`config.mk`:
```
export PLATFORM = asap7
export DESIGN_NAME = multicycle_maindec
export DESIGN_NICKNAME = d
export VERILOG_FILES = /design/src/rtl/multicycle_maindec.sv
export SDC_FILE = /design/constraint.sdc
export NUM_CORES = 1
export LEC_CHECK = 0
export BUFFER_PORTS_ARGS = -buffer_cell BUFx2_ASAP7_75t_R
export CORE_ASPECT_RATIO = 0.6
export CORE_MARGIN = 3
export CORE_UTILIZATION = 59
export CORNER = BC
export CTS_CLUSTER_DIAMETER = 30
export DETAILED_ROUTE_END_ITERATION = 10
export GPL_ROUTABILITY_DRIVEN = 0
export PLACE_DENSITY_LB_ADDON = 0.25
export REMOVE_ABC_BUFFERS = 1
export SLEW_MARGIN = 20
export SYNTH_ARGS = -nofsm -noshare
export SYNTH_HDL_FRONTEND = slang
export SYNTH_SLANG_ARGS = --single-unit
```
`constraint.sdc`:
```
# times in ps, capacitances in fF
create_clock -name clk -period 370 [get_ports clk]
set_clock_uncertainty 5 [all_clocks]
set_input_delay 55.5 -clock clk [delete_from_list [all_inputs] [get_ports clk]]
set_output_delay 55.5 -clock clk [all_outputs]
set_load 2 [all_outputs]
```
`src/rtl/multicycle_maindec.sv`:
```
// Multicycle RV32I main decoder: Moore FSM sequencing one instruction over a shared ALU and memory port.
// Define MAINFSM_INSTRET_EN to build the retired-instruction counter (instret, CNT_W bits).
module multicycle_maindec #(
  parameter int MEM_TIMEOUT = 16
`ifdef MAINFSM_INSTRET_EN
  ,
  parameter int CNT_W = 32
`endif
) (
  input  logic       clk,
  input  logic       reset,
  input  logic [6:0] op,
  input  logic       mem_ready,
  input  logic       trap_ack,
  output logic       mem_req,
  output logic       IRWrite,
  output logic       PCUpdate,
  output logic       Branch,
  output logic       RegWrite,
  output logic       MemWrite,
  output logic       AdrSrc,
  output logic [1:0] ALUSrcA,
  output logic [1:0] ALUSrcB,
  output logic [1:0] ResultSrc,
  output logic [1:0] ALUOp,
  output logic [2:0] ImmSrc,
  output logic       trap,
  output logic [1:0] trap_cause
`ifdef MAINFSM_INSTRET_EN
  ,
  output logic [CNT_W-1:0] instret
`endif
);

  localparam logic [6:0] OP_LOAD   = 7'b0000011;
  localparam logic [6:0] OP_STORE  = 7'b0100011;
  localparam logic [6:0] OP_RTYPE  = 7'b0110011;
  localparam logic [6:0] OP_ITYPE  = 7'b0010011;
  localparam logic [6:0] OP_BRANCH = 7'b1100011;
  localparam logic [6:0] OP_JAL    = 7'b1101111;
  localparam logic [6:0] OP_JALR   = 7'b1100111;
  localparam logic [6:0] OP_LUI    = 7'b0110111;
  localparam logic [6:0] OP_AUIPC  = 7'b0010111;
  localparam logic [6:0] OP_FENCE  = 7'b0001111;
  localparam logic [6:0] OP_SYSTEM = 7'b1110011;

  // The wait counter only ever holds 0..MEM_TIMEOUT-1; the trap fires on the cycle it would reach the limit.
  localparam int WW = (MEM_TIMEOUT > 1) ? $clog2(MEM_TIMEOUT) : 1;
  localparam logic [WW-1:0] LIMIT = WW'(MEM_TIMEOUT - 1);

  typedef enum logic [3:0] {
    FETCH, DECODE, MEMADR, MEMREAD, MEMWB, MEMWRITE, EXECR, EXECI,
    ALUWB, BRANCH, JAL, JALR, LUI, AUIPC, TRAP
  } state_t;

  state_t          state;
  logic [WW-1:0]   waitcnt;
  logic            mem_timeout;

  assign mem_timeout = !mem_ready && (waitcnt == LIMIT);

`ifdef MAINFSM_INSTRET_EN
  logic retire;
  assign retire = (state == MEMWB) || (state == ALUWB) || (state == BRANCH) ||
                  ((state == MEMWRITE) && mem_ready) ||
                  ((state == DECODE) && (op == OP_FENCE));
`endif

  always_ff @(posedge clk) begin
    if (reset) begin
      state      <= FETCH;
      waitcnt    <= '0;
      trap       <= 1'b0;
      trap_cause <= 2'd0;
`ifdef MAINFSM_INSTRET_EN
      instret    <= '0;
`endif
    end else begin
      waitcnt <= '0;
`ifdef MAINFSM_INSTRET_EN
      if (retire) instret <= instret + CNT_W'(1);
`endif
      case (state)
        FETCH: begin
          if (mem_ready) state <= DECODE;
          else if (mem_timeout) begin
            state      <= TRAP;
            trap       <= 1'b1;
            trap_cause <= 2'd3;
          end else waitcnt <= waitcnt + WW'(1);
        end
        DECODE: begin
          case (op)
            OP_LOAD, OP_STORE: state <= MEMADR;
            OP_RTYPE:          state <= EXECR;
            OP_ITYPE:          state <= EXECI;
            OP_BRANCH:         state <= BRANCH;
            OP_JAL:            state <= JAL;
            OP_JALR:           state <= JALR;
            OP_LUI:            state <= LUI;
            OP_AUIPC:          state <= AUIPC;
            OP_FENCE:          state <= FETCH;
            OP_SYSTEM: begin
              state      <= TRAP;
              trap       <= 1'b1;
              trap_cause <= 2'd2;
            end
            default: begin
              state      <= TRAP;
              trap       <= 1'b1;
              trap_cause <= 2'd1;
            end
          endcase
        end
        MEMADR: state <= (op == OP_STORE) ? MEMWRITE : MEMREAD;
        MEMREAD: begin
          if (mem_ready) state <= MEMWB;
          else if (mem_timeout) begin
            state      <= TRAP;
            trap       <= 1'b1;
            trap_cause <= 2'd3;
          end else waitcnt <= waitcnt + WW'(1);
        end
        MEMWRITE: begin
          if (mem_ready) state <= FETCH;
          else if (mem_timeout) begin
            state      <= TRAP;
            trap       <= 1'b1;
            trap_cause <= 2'd3;
          end else waitcnt <= waitcnt + WW'(1);
        end
        MEMWB, ALUWB, BRANCH: state <= FETCH;
        EXECR, EXECI, LUI, AUIPC, JAL: state <= ALUWB;
        JALR: state <= JAL;
        TRAP: begin
          if (trap_ack) begin
            state      <= FETCH;
            trap       <= 1'b0;
            trap_cause <= 2'd0;
          end
        end
        default: begin
          state      <= FETCH;
          trap       <= 1'b0;
          trap_cause <= 2'd0;
        end
      endcase
    end
  end

  // Moore decode; only the FETCH strobes look at mem_ready directly.
  always_comb begin
    mem_req   = 1'b0;
    IRWrite   = 1'b0;
    PCUpdate  = 1'b0;
    Branch    = 1'b0;
    RegWrite  = 1'b0;
    MemWrite  = 1'b0;
    AdrSrc    = 1'b0;
    ALUSrcA   = 2'b00;
    ALUSrcB   = 2'b00;
    ResultSrc = 2'b00;
    ALUOp     = 2'b00;
    case (state)
      FETCH: begin
        mem_req   = 1'b1;
        IRWrite   = mem_ready;
        PCUpdate  = mem_ready;
        ALUSrcB   = 2'b10;
        ResultSrc = 2'b10;
      end
      DECODE, AUIPC: begin
        ALUSrcA = 2'b01;
        ALUSrcB = 2'b01;
      end
      MEMADR, JALR: begin
        ALUSrcA = 2'b10;
        ALUSrcB = 2'b01;
      end
      MEMREAD: begin
        mem_req = 1'b1;
        AdrSrc  = 1'b1;
      end
      MEMWB: begin
        ResultSrc = 2'b01;
        RegWrite  = 1'b1;
      end
      MEMWRITE: begin
        mem_req  = 1'b1;
        MemWrite = 1'b1;
        AdrSrc   = 1'b1;
      end
      EXECR: begin
        ALUSrcA = 2'b10;
        ALUOp   = 2'b10;
      end
      EXECI: begin
        ALUSrcA = 2'b10;
        ALUSrcB = 2'b01;
        ALUOp   = 2'b10;
      end
      ALUWB: RegWrite = 1'b1;
      BRANCH: begin
        ALUSrcA = 2'b10;
        ALUOp   = 2'b01;
        Branch  = 1'b1;
      end
      JAL: begin
        PCUpdate = 1'b1;
        ALUSrcA  = 2'b01;
        ALUSrcB  = 2'b10;
      end
      LUI: begin
        ALUSrcA = 2'b11;
        ALUSrcB = 2'b01;
      end
      default: ;
    endcase
  end

  always_comb begin
    case (op)
      OP_STORE:         ImmSrc = 3'b001;
      OP_BRANCH:        ImmSrc = 3'b010;
      OP_JAL:           ImmSrc = 3'b011;
      OP_LUI, OP_AUIPC: ImmSrc = 3'b100;
      default:          ImmSrc = 3'b000;
    endcase
  end

endmodule

```
==> impl_metrics.toml, run 1 <==
[clock_network]
cts_resized = 0
ctsHoldBuffers = 0
cts_tree = "done"
path_clk_slew_ps = 15
insertion_delay_ps = 30
cts_root_buf = "BUFx2"
cts_setup_buffers = 0
cts_buffer_depth = 2
clock_sinks = 11
h-tree-depth = 1
cts_buffers = 3

[yosys]
synth_top_area_share = 0.185
synth.area.top_cells = "DFFHQNx1, AND3x1, AND2x2"
ys_top_cells_by_count = "AND3x1, INVx1, AND2x2, DFFHQNx1, AND4x1"
synth_largest_area_cell = "DFFHQNx1"
async_flop_share = 0
synthFlopType = "DFFHQNx1"
yosysMostFrequentCell = "AND3x1"
avgSynthCellArea_sq_um = 0.111
ys_ff_latch = 11
yosys_warnings = 1
synthCells = 156
yosysSeqAreaShare = 0.185
syn_area_sq_um = 17.3
synth_cell_types = 29

[detailed_routing]
dr_total_vias = 1600
dr_wl_m3_microns = 176
wl_microns = 444
detail-route-antenna-nets = 0
viasPerCell = 7.69
wl_m2_microns = 148
drtIter0Drc = 51
routedWlPerCell_microns = 2.13
m4_length_microns = 83
drc_errors = 0
firstDrtPassIters = 4

[run]
drv_cap = 0

[power_and_ir_drop]
powerDensity_nw_per_um2 = 20700
ir_worst_vdd_mv = 4.12
p_leak_nw = 12.7

[worst_setup_path]
rrSetupSlack_ps = 126
r2r-start = "state[0]$_SDFFE_PP0P_"
start_kind = "register"
cp_data_required_time_ps = 310
endpoint_kind = "output port"
crit_start = "state[0]$_SDFFE_PP0P_"
r2r_cells = 5
worstSetupPathType = "reg2out"
path_max_fanout = 17
r2r-end = "trap_cause[1]$_SDFFE_PP0P_"
arrival_ps = 232

[global_route]
grt_pass1_vias = 1367
grt_max_degree = 21
grt_use_total = 0.0410
grt_pass1_wl_microns = 695
grt_overflow_total = 0

[sta]
worst_slack_ps = 77.4
slew_violations = 0
setup_violations = 0
hold_viol = 0
final.setup.tns_ps = 0
relSlewSlack = 0.654
fmax_mhz = 3420
rsz0062_at_grt = "no"
min_period_ps = 293
tightest_slew_ps = 111
period_share = 0.791

[cells_and_area]
area_delta_synth_final_pct = 13.7
design_area_sq_um = 19.7
antenna_cells = 0
utilization = 0.753
drive_gt1_frac = 0.428
nets = 192

[floorplanning]
die_area_sq_um = 132
die_x_microns = 13.0
pin_count = 32
core-area_sq_um = 26.1
rows = 14
dieHeight_microns = 10.2
start_util = 0.662

[hold_path]
min_path_type = "in2reg"
hold_start = "reset"
worstHoldEndpoint = "state[2]$_SDFFE_PP0P_"
hold_path_depth = 2

[place]
hpwl_microns = 369
pre_cts_slack_ps = 114
port-buffer-count = 31
place_area_sq_um = 19.4

[run_status]
run_status = "finished, final reports clean"
[stage by stage]
| stage | hold WS [ps] | cells | total power [mW] |
|---|---|---|---|
| after CTS | 29.7 | 208 | 0.410 |
| after global routing | 30.1 | 208 | 0.425 |
| after global placement | 39.5 | 204 | 0.378 |
| after floorplan | 38.7 | 145 | 0.313 |
| after detailed placement | 40.3 | 204 | 0.381 |
| final | 30.4 | 208 | 0.408 |
[metal layers]
layer	up-vias	GRT usage	share of wire
M7	-	0	0
M6	0	0	0
M5	0	0.0211	0.081
M4	28	0.0213	0.19
M3	164	0.0687	0.40
M2	793	0.0899	0.33
M1	615	-	-
[layout by cell type, fill, tap and decap left out, drive strengths merged, types with 2 or more instances in the layout]
cell type,instances
AND4,11
OR2,4
AO32,2
AND3,17
OA21,6
XOR2,4
NOR2,5
OR3,8
NAND2,8
INV,16
AO221,2
AND2,13
BUF,35
OA211,9
AOI21,3
AO21,9
OAI21,4
OR4,6
DFFHQN,11
[worst max-delay path, stage by stage, from the launching register on]
cell	delay, ps
DFFHQNx1	71
INVx1	49
OR3x1	31
OA211x2	26
NOR2x1	7
BUFx2	15
[report_power, final]
part	leakage [nW]	total, mW	switching [mW]	internal [mW]
registers	1.79	0.103	0.0351	0.0677
logic	10.7	0.276	0.132	0.144
clock network	0.174	0.0293	0.0149	0.0143
total	12.7	0.408	0.182	0.226
[worst max path at each step]
stage	depth (start not counted)	slack (ps)	end
3_5_place_dp	5	114	ALUSrcB[0]
6_report	5	77	ALUSrcB[0]
3_3_place_gp	5	120	ALUSrcB[0]
2_1_floorplan	4	142	ALUSrcB[0]
5_1_grt	5	69	ALUSrcB[0]
4_1_cts	5	80	ALUSrcB[0]
[logic make-up after synthesis]
| family | synth area share |
|---|---|
| and+or+nand+nor | 0.389 |
| DFF | 0.185 |
| AOI/OAI and AO/OA | 0.291 |
| xor gates and xnor gates | 0.0371 |
| buffers and inverters | 0.0978 |
[registers in the layout, indices dropped and copies added (netlist names)]
name / count
state: 4
waitcnt: 4
trap_cause: 2
trap: 1
[final cells by class]
cell class	instances	area (sq um)
inverters	16	0.700
flip-flops and latches	11	3.21
well taps	28	0.816
repair buffers	31	2.26
multi-input cells	118	12.4
clock buffers	4	0.292
fillers	157	6.46
Power figures use the tool's default switching activity.
==> inputs of run 2 (changes only) <==
--- a/config.mk
+++ b/config.mk
@@ -8,7 +8,7 @@
 export BUFFER_PORTS_ARGS = -buffer_cell BUFx2_ASAP7_75t_R
 export CORE_ASPECT_RATIO = 0.6
 export CORE_MARGIN = 3
-export CORE_UTILIZATION = 59
+export CORE_UTILIZATION = 54
 export CORNER = BC
 export CTS_CLUSTER_DIAMETER = 30
 export DETAILED_ROUTE_END_ITERATION = 10
==> constraint.sdc (replaced) <==
# times in ps, capacitances in fF
create_clock -name clk -period 280 [get_ports clk]
set_clock_uncertainty 5 [all_clocks]
set_input_delay 42 -clock clk [delete_from_list [all_inputs] [get_ports clk]]
set_output_delay 42 -clock clk [all_outputs]
set_load 2 [all_outputs]
==> impl_metrics.toml, run 2 (synthesis gave the netlist of run 1 again) <==
[run_status]
run_status = "finished, final reports clean"

[run]
drv_cap = 0

[sta]
tightest_slew_ps = 92.1
relSlewSlack = 0.712
worst_slack_ps = 16.4
final.setup.tns_ps = 0
rsz0062_at_grt = "no"
slew_violations = 0
period_share = 0.941
setup_violations = 0
min_period_ps = 264
fmax_mhz = 3790
hold_viol = 0

[cells_and_area]
nets = 195
area_delta_synth_final_pct = 15.6
drive_gt1_frac = 0.437
final_cell_mix = "BUFx2, AND3x1, INVx1"
final_common_cell = "BUFx2"
largestRegisters = "state x4, waitcnt x4, trap_cause x2"
antenna_cells = 0

[worst_setup_path]
slowest_delay_ps = 76
cpMaxStageDelayCell = "DFFHQNx1"
path_buf_inv = 2
cpLargestDelayFamily = "flip-flops"
worstSetupPathType = "reg2out"
r2r-start = "state[1]$_SDFFE_PP0P_"
path_max_fanout = 16
arrival_ps = 217
start_kind = "register"
cp_data_required_time_ps = 233
crit_start = "state[1]$_SDFFE_PP0P_"
endpoint_kind = "output port"
path_cells = "INVx1 -> NAND2x1 -> OAI21x1 -> AO221x1 -> BUFx2"

[clock_network]
clock_sinks = 11
cts_buffer_depth = 2
cts_resized = 0
ctsHoldBuffers = 0
cts_root_buf = "BUFx2"
cts_setup_buffers = 0
cts_buffers = 3
path_clk_slew_ps = 16
insertion_delay_ps = 30
h-tree-depth = 1
cts_tree = "done"

[place]
pre_cts_slack_ps = 54.8
hpwl_microns = 379
port-buffer-count = 31

[detailed_routing]
wl_microns = 478
drtIter0Drc = 61
viasPerCell = 7.56
dr_total_vias = 1611
drc_errors = 0
detail-route-antenna-nets = 0
firstDrtPassIters = 4
routedWlPerCell_microns = 2.24

[floorplanning]
dieHeight_microns = 10.4
start_util = 0.590
pin_count = 32
die_area_sq_um = 138
rows = 15
die_x_microns = 13.3
core-area_sq_um = 29.3

[hold_path]
min_path_type = "in2reg"
hold_start = "reset"

[global_route]
grt_pass1_wl_microns = 737
grt_use_total = 0.0401
grt_overflow_total = 0
grt_pass1_vias = 1479
grt_max_degree = 17

[power_and_ir_drop]
p_leak_nw = 13.1
ir_worst_vdd_mv = 5.87
powerDensity_nw_per_um2 = 27600
run 2: power breakdown:
part | internal [mW] | total [mW] | switching [mW]
logic | 0.196 | 0.391 | 0.195
clock network | 0.0189 | 0.0396 | 0.0206
registers | 0.0893 | 0.122 | 0.0326
run 2: area by class of cell:
type                       instances  area, sq um
multi-input combinational        118         12.4
fill                             173         9.32
sequential                        11         3.21
timing repair buffer              34         2.52
tap                               30        0.875
inverter                          16        0.700
clock buffer                       4        0.292
run 2: per-stage QoR:
step	std cells	power (mW)	utilization	instance area, sq um	hold WS [ps]
detailed placement	209	0.513	0.672	19.7	40.8
global route	213	0.572	0.682	20.0	15.1
global placement	209	0.507	0.672	19.7	39.7
CTS	213	0.553	0.682	20.0	15.8
finish	213	0.553	0.682	20.0	15.9
floorplan	145	0.414	-	16.3	31.7
run 2: worst paths after layout:
check | endpoint | slack, ps | depth (start not counted)
worst max-delay path | ALUSrcA[1] | 16 | 5
worst max register to register | trap$_SDFFE_PP0P_ | 60 | 5
worst min-delay path | state[3]$_SDFFE_PP0P_ | 16 | 2
worst min register to register | trap_cause[0]$_SDFFE_PP0P_ | 41 | 2
run 2: worst register-to-register path: stages, from the launching register on:
cell and delay (ps):
DFFHQNx1 76, AND4x1 41, AO31x2 31, AO32x1 23, AOI211x1 12, OA211x2 29
run 2: routing by layer:
metal / GRT usage / share of wire / vias up / routed length (microns)
M4: 0.0273 / 0.20 / 25 / 96
M1: - / - / 621 / -
M6: 0 / 0 / 0 / 0
M2: 0.0840 / 0.32 / 801 / 153
M5: 0.0168 / 0.052 / 0 / 25
M7: 0 / 0 / - / 0
M3: 0.0689 / 0.42 / 164 / 202
==> inputs of run 3 (changes only) <==
--- a/config.mk
+++ b/config.mk
@@ -13,6 +13,7 @@
 export CTS_CLUSTER_DIAMETER = 30
 export DETAILED_ROUTE_END_ITERATION = 10
 export GPL_ROUTABILITY_DRIVEN = 0
+export MAX_ROUTING_LAYER = M5
 export PLACE_DENSITY_LB_ADDON = 0.25
 export REMOVE_ABC_BUFFERS = 1
 export SLEW_MARGIN = 20
==> impl_metrics.toml, run 3 (synthesis gave the netlist of run 1 again) <==
[run_status]
run_status = "finished, final reports clean"

[clock_network]
cts_buffer_depth = 2
cts_root_buf = "BUFx2"
insertion_delay_ps = 30
path_clk_slew_ps = 16
clock_sinks = 11
cts_tree = "done"
cts_resized = 0
h-tree-depth = 1
ctsHoldBuffers = 0
cts_buffers = 3
cts_setup_buffers = 0

[worst_setup_path]
endpoint_kind = "output port"
cpLargestDelayFamily = "flip-flops"
slowest_delay_ps = 75
arrival_ps = 215
cpMaxStageDelayCell = "DFFHQNx1"
worstSetupPathType = "reg2out"
path_buf_inv = 2
path_cells = "INVx1 -> NAND2x1 -> OA211x2 -> NOR2x1 -> BUFx2"
start_kind = "register"
path_max_fanout = 16
cp_data_required_time_ps = 233

[sta]
period_share = 0.937
slew_violations = 0
setup_violations = 0
tightest_slew_ps = 90.3
min_period_ps = 262
whs_ps = 16.2
hold_viol = 0
relSlewSlack = 0.718
fmax_mhz = 3810
rsz0062_at_grt = "no"
final.setup.tns_ps = 0

[floorplanning]
die_x_microns = 13.3
core-area_sq_um = 29.3
start_util = 0.590
pin_count = 32
rows = 15
die_area_sq_um = 138
dieHeight_microns = 10.4

[cells_and_area]
largestRegisters = "state x4, waitcnt x4, trap_cause x2"
nets = 195
utilization = 0.682
area_delta_synth_final_pct = 15.6
design_area_sq_um = 20.0
final_cell_mix = "BUFx2, AND3x1, INVx1"
nFillCells = 175
drive_gt1_frac = 0.437
final_common_cell = "BUFx2"
antenna_cells = 0

[place]
hpwl_microns = 380
port-buffer-count = 31
place_area_sq_um = 19.7

[global_route]
grt_overflow_total = 0
grt_use_total = 0.0529
grt_max_degree = 17
grt_pass1_wl_microns = 743
grt_pass1_vias = 1455

[power_and_ir_drop]
ir_worst_vdd_mv = 5.90
powerDensity_nw_per_um2 = 27600
p_leak_nw = 13.1

[detailed_routing]
viasPerCell = 7.51
routedWlPerCell_microns = 2.22
drtIter0Drc = 82
detail-route-antenna-nets = 0
drc_errors = 0
wl_microns = 472
dr_total_vias = 1600
firstDrtPassIters = 2

[hold_path]
min_path_type = "in2reg"

[run]
drv_cap = 0
==> run 3: path summary, 6_finish.rpt <==
kind / from / depth (start not counted) / slack (ps) / endpoint
max: state[1]$_SDFFE_PP0P_ / 5 / 18 / ALUSrcB[0]
min: reset / 2 / 16 / state[1]$_SDFFE_PP0P_
max reg2reg: state[1]$_SDFFE_PP0P_ / 5 / 61 / trap$_SDFFE_PP0P_
min reg2reg: waitcnt[3]$_SDFF_PP0_ / 2 / 42 / waitcnt[3]$_SDFF_PP0_
==> run 3: cell type report <==
cell class                 instances  area (sq um)  share of cell area
clock buffer                       4         0.292              0.0146
inverter                          16         0.700              0.0350
multi-input combinational        118          12.4               0.620
sequential                        11          3.21               0.160
tap                               30         0.875              0.0438
timing repair buffer              34          2.52               0.126
==> run 3: routing by layer <==
metal | vias to the layer above | GRT usage | share of wire | wire (microns)
M3 | 149 | 0.0734 | 0.44 | 208
M7 | - | - | 0 | 0
M1 | 621 | - | - | -
M5 | 0 | 0.0113 | 0.028 | 13
M4 | 17 | 0.0245 | 0.19 | 90
M2 | 813 | 0.0892 | 0.34 | 159
M6 | 0 | - | 0 | 0
==> run 3: worst reg2reg max path, delay by kind of cell (launching register included) <==
family,cells,stage delay [ps]
and+or+nand+nor,1,42
DFF,1,75
AOI/OAI and AO/OA,4,96
==> run 3: metrics by stage <==
stage          setup WS [ps]  std cells  total power [mW]
2_1_floorplan           54.4        145             0.414
3_3_place_gp            60.7        209             0.507
3_5_place_dp            54.9        209             0.513
4_1_cts                 20.4        213             0.553
5_1_grt                 10.5        213             0.572
6_report                17.5        213             0.553
==> run 3: where the power goes <==
part           internal, mW  switching (mW)
combinational         0.196           0.196
sequential           0.0893          0.0323
clock                0.0189          0.0208
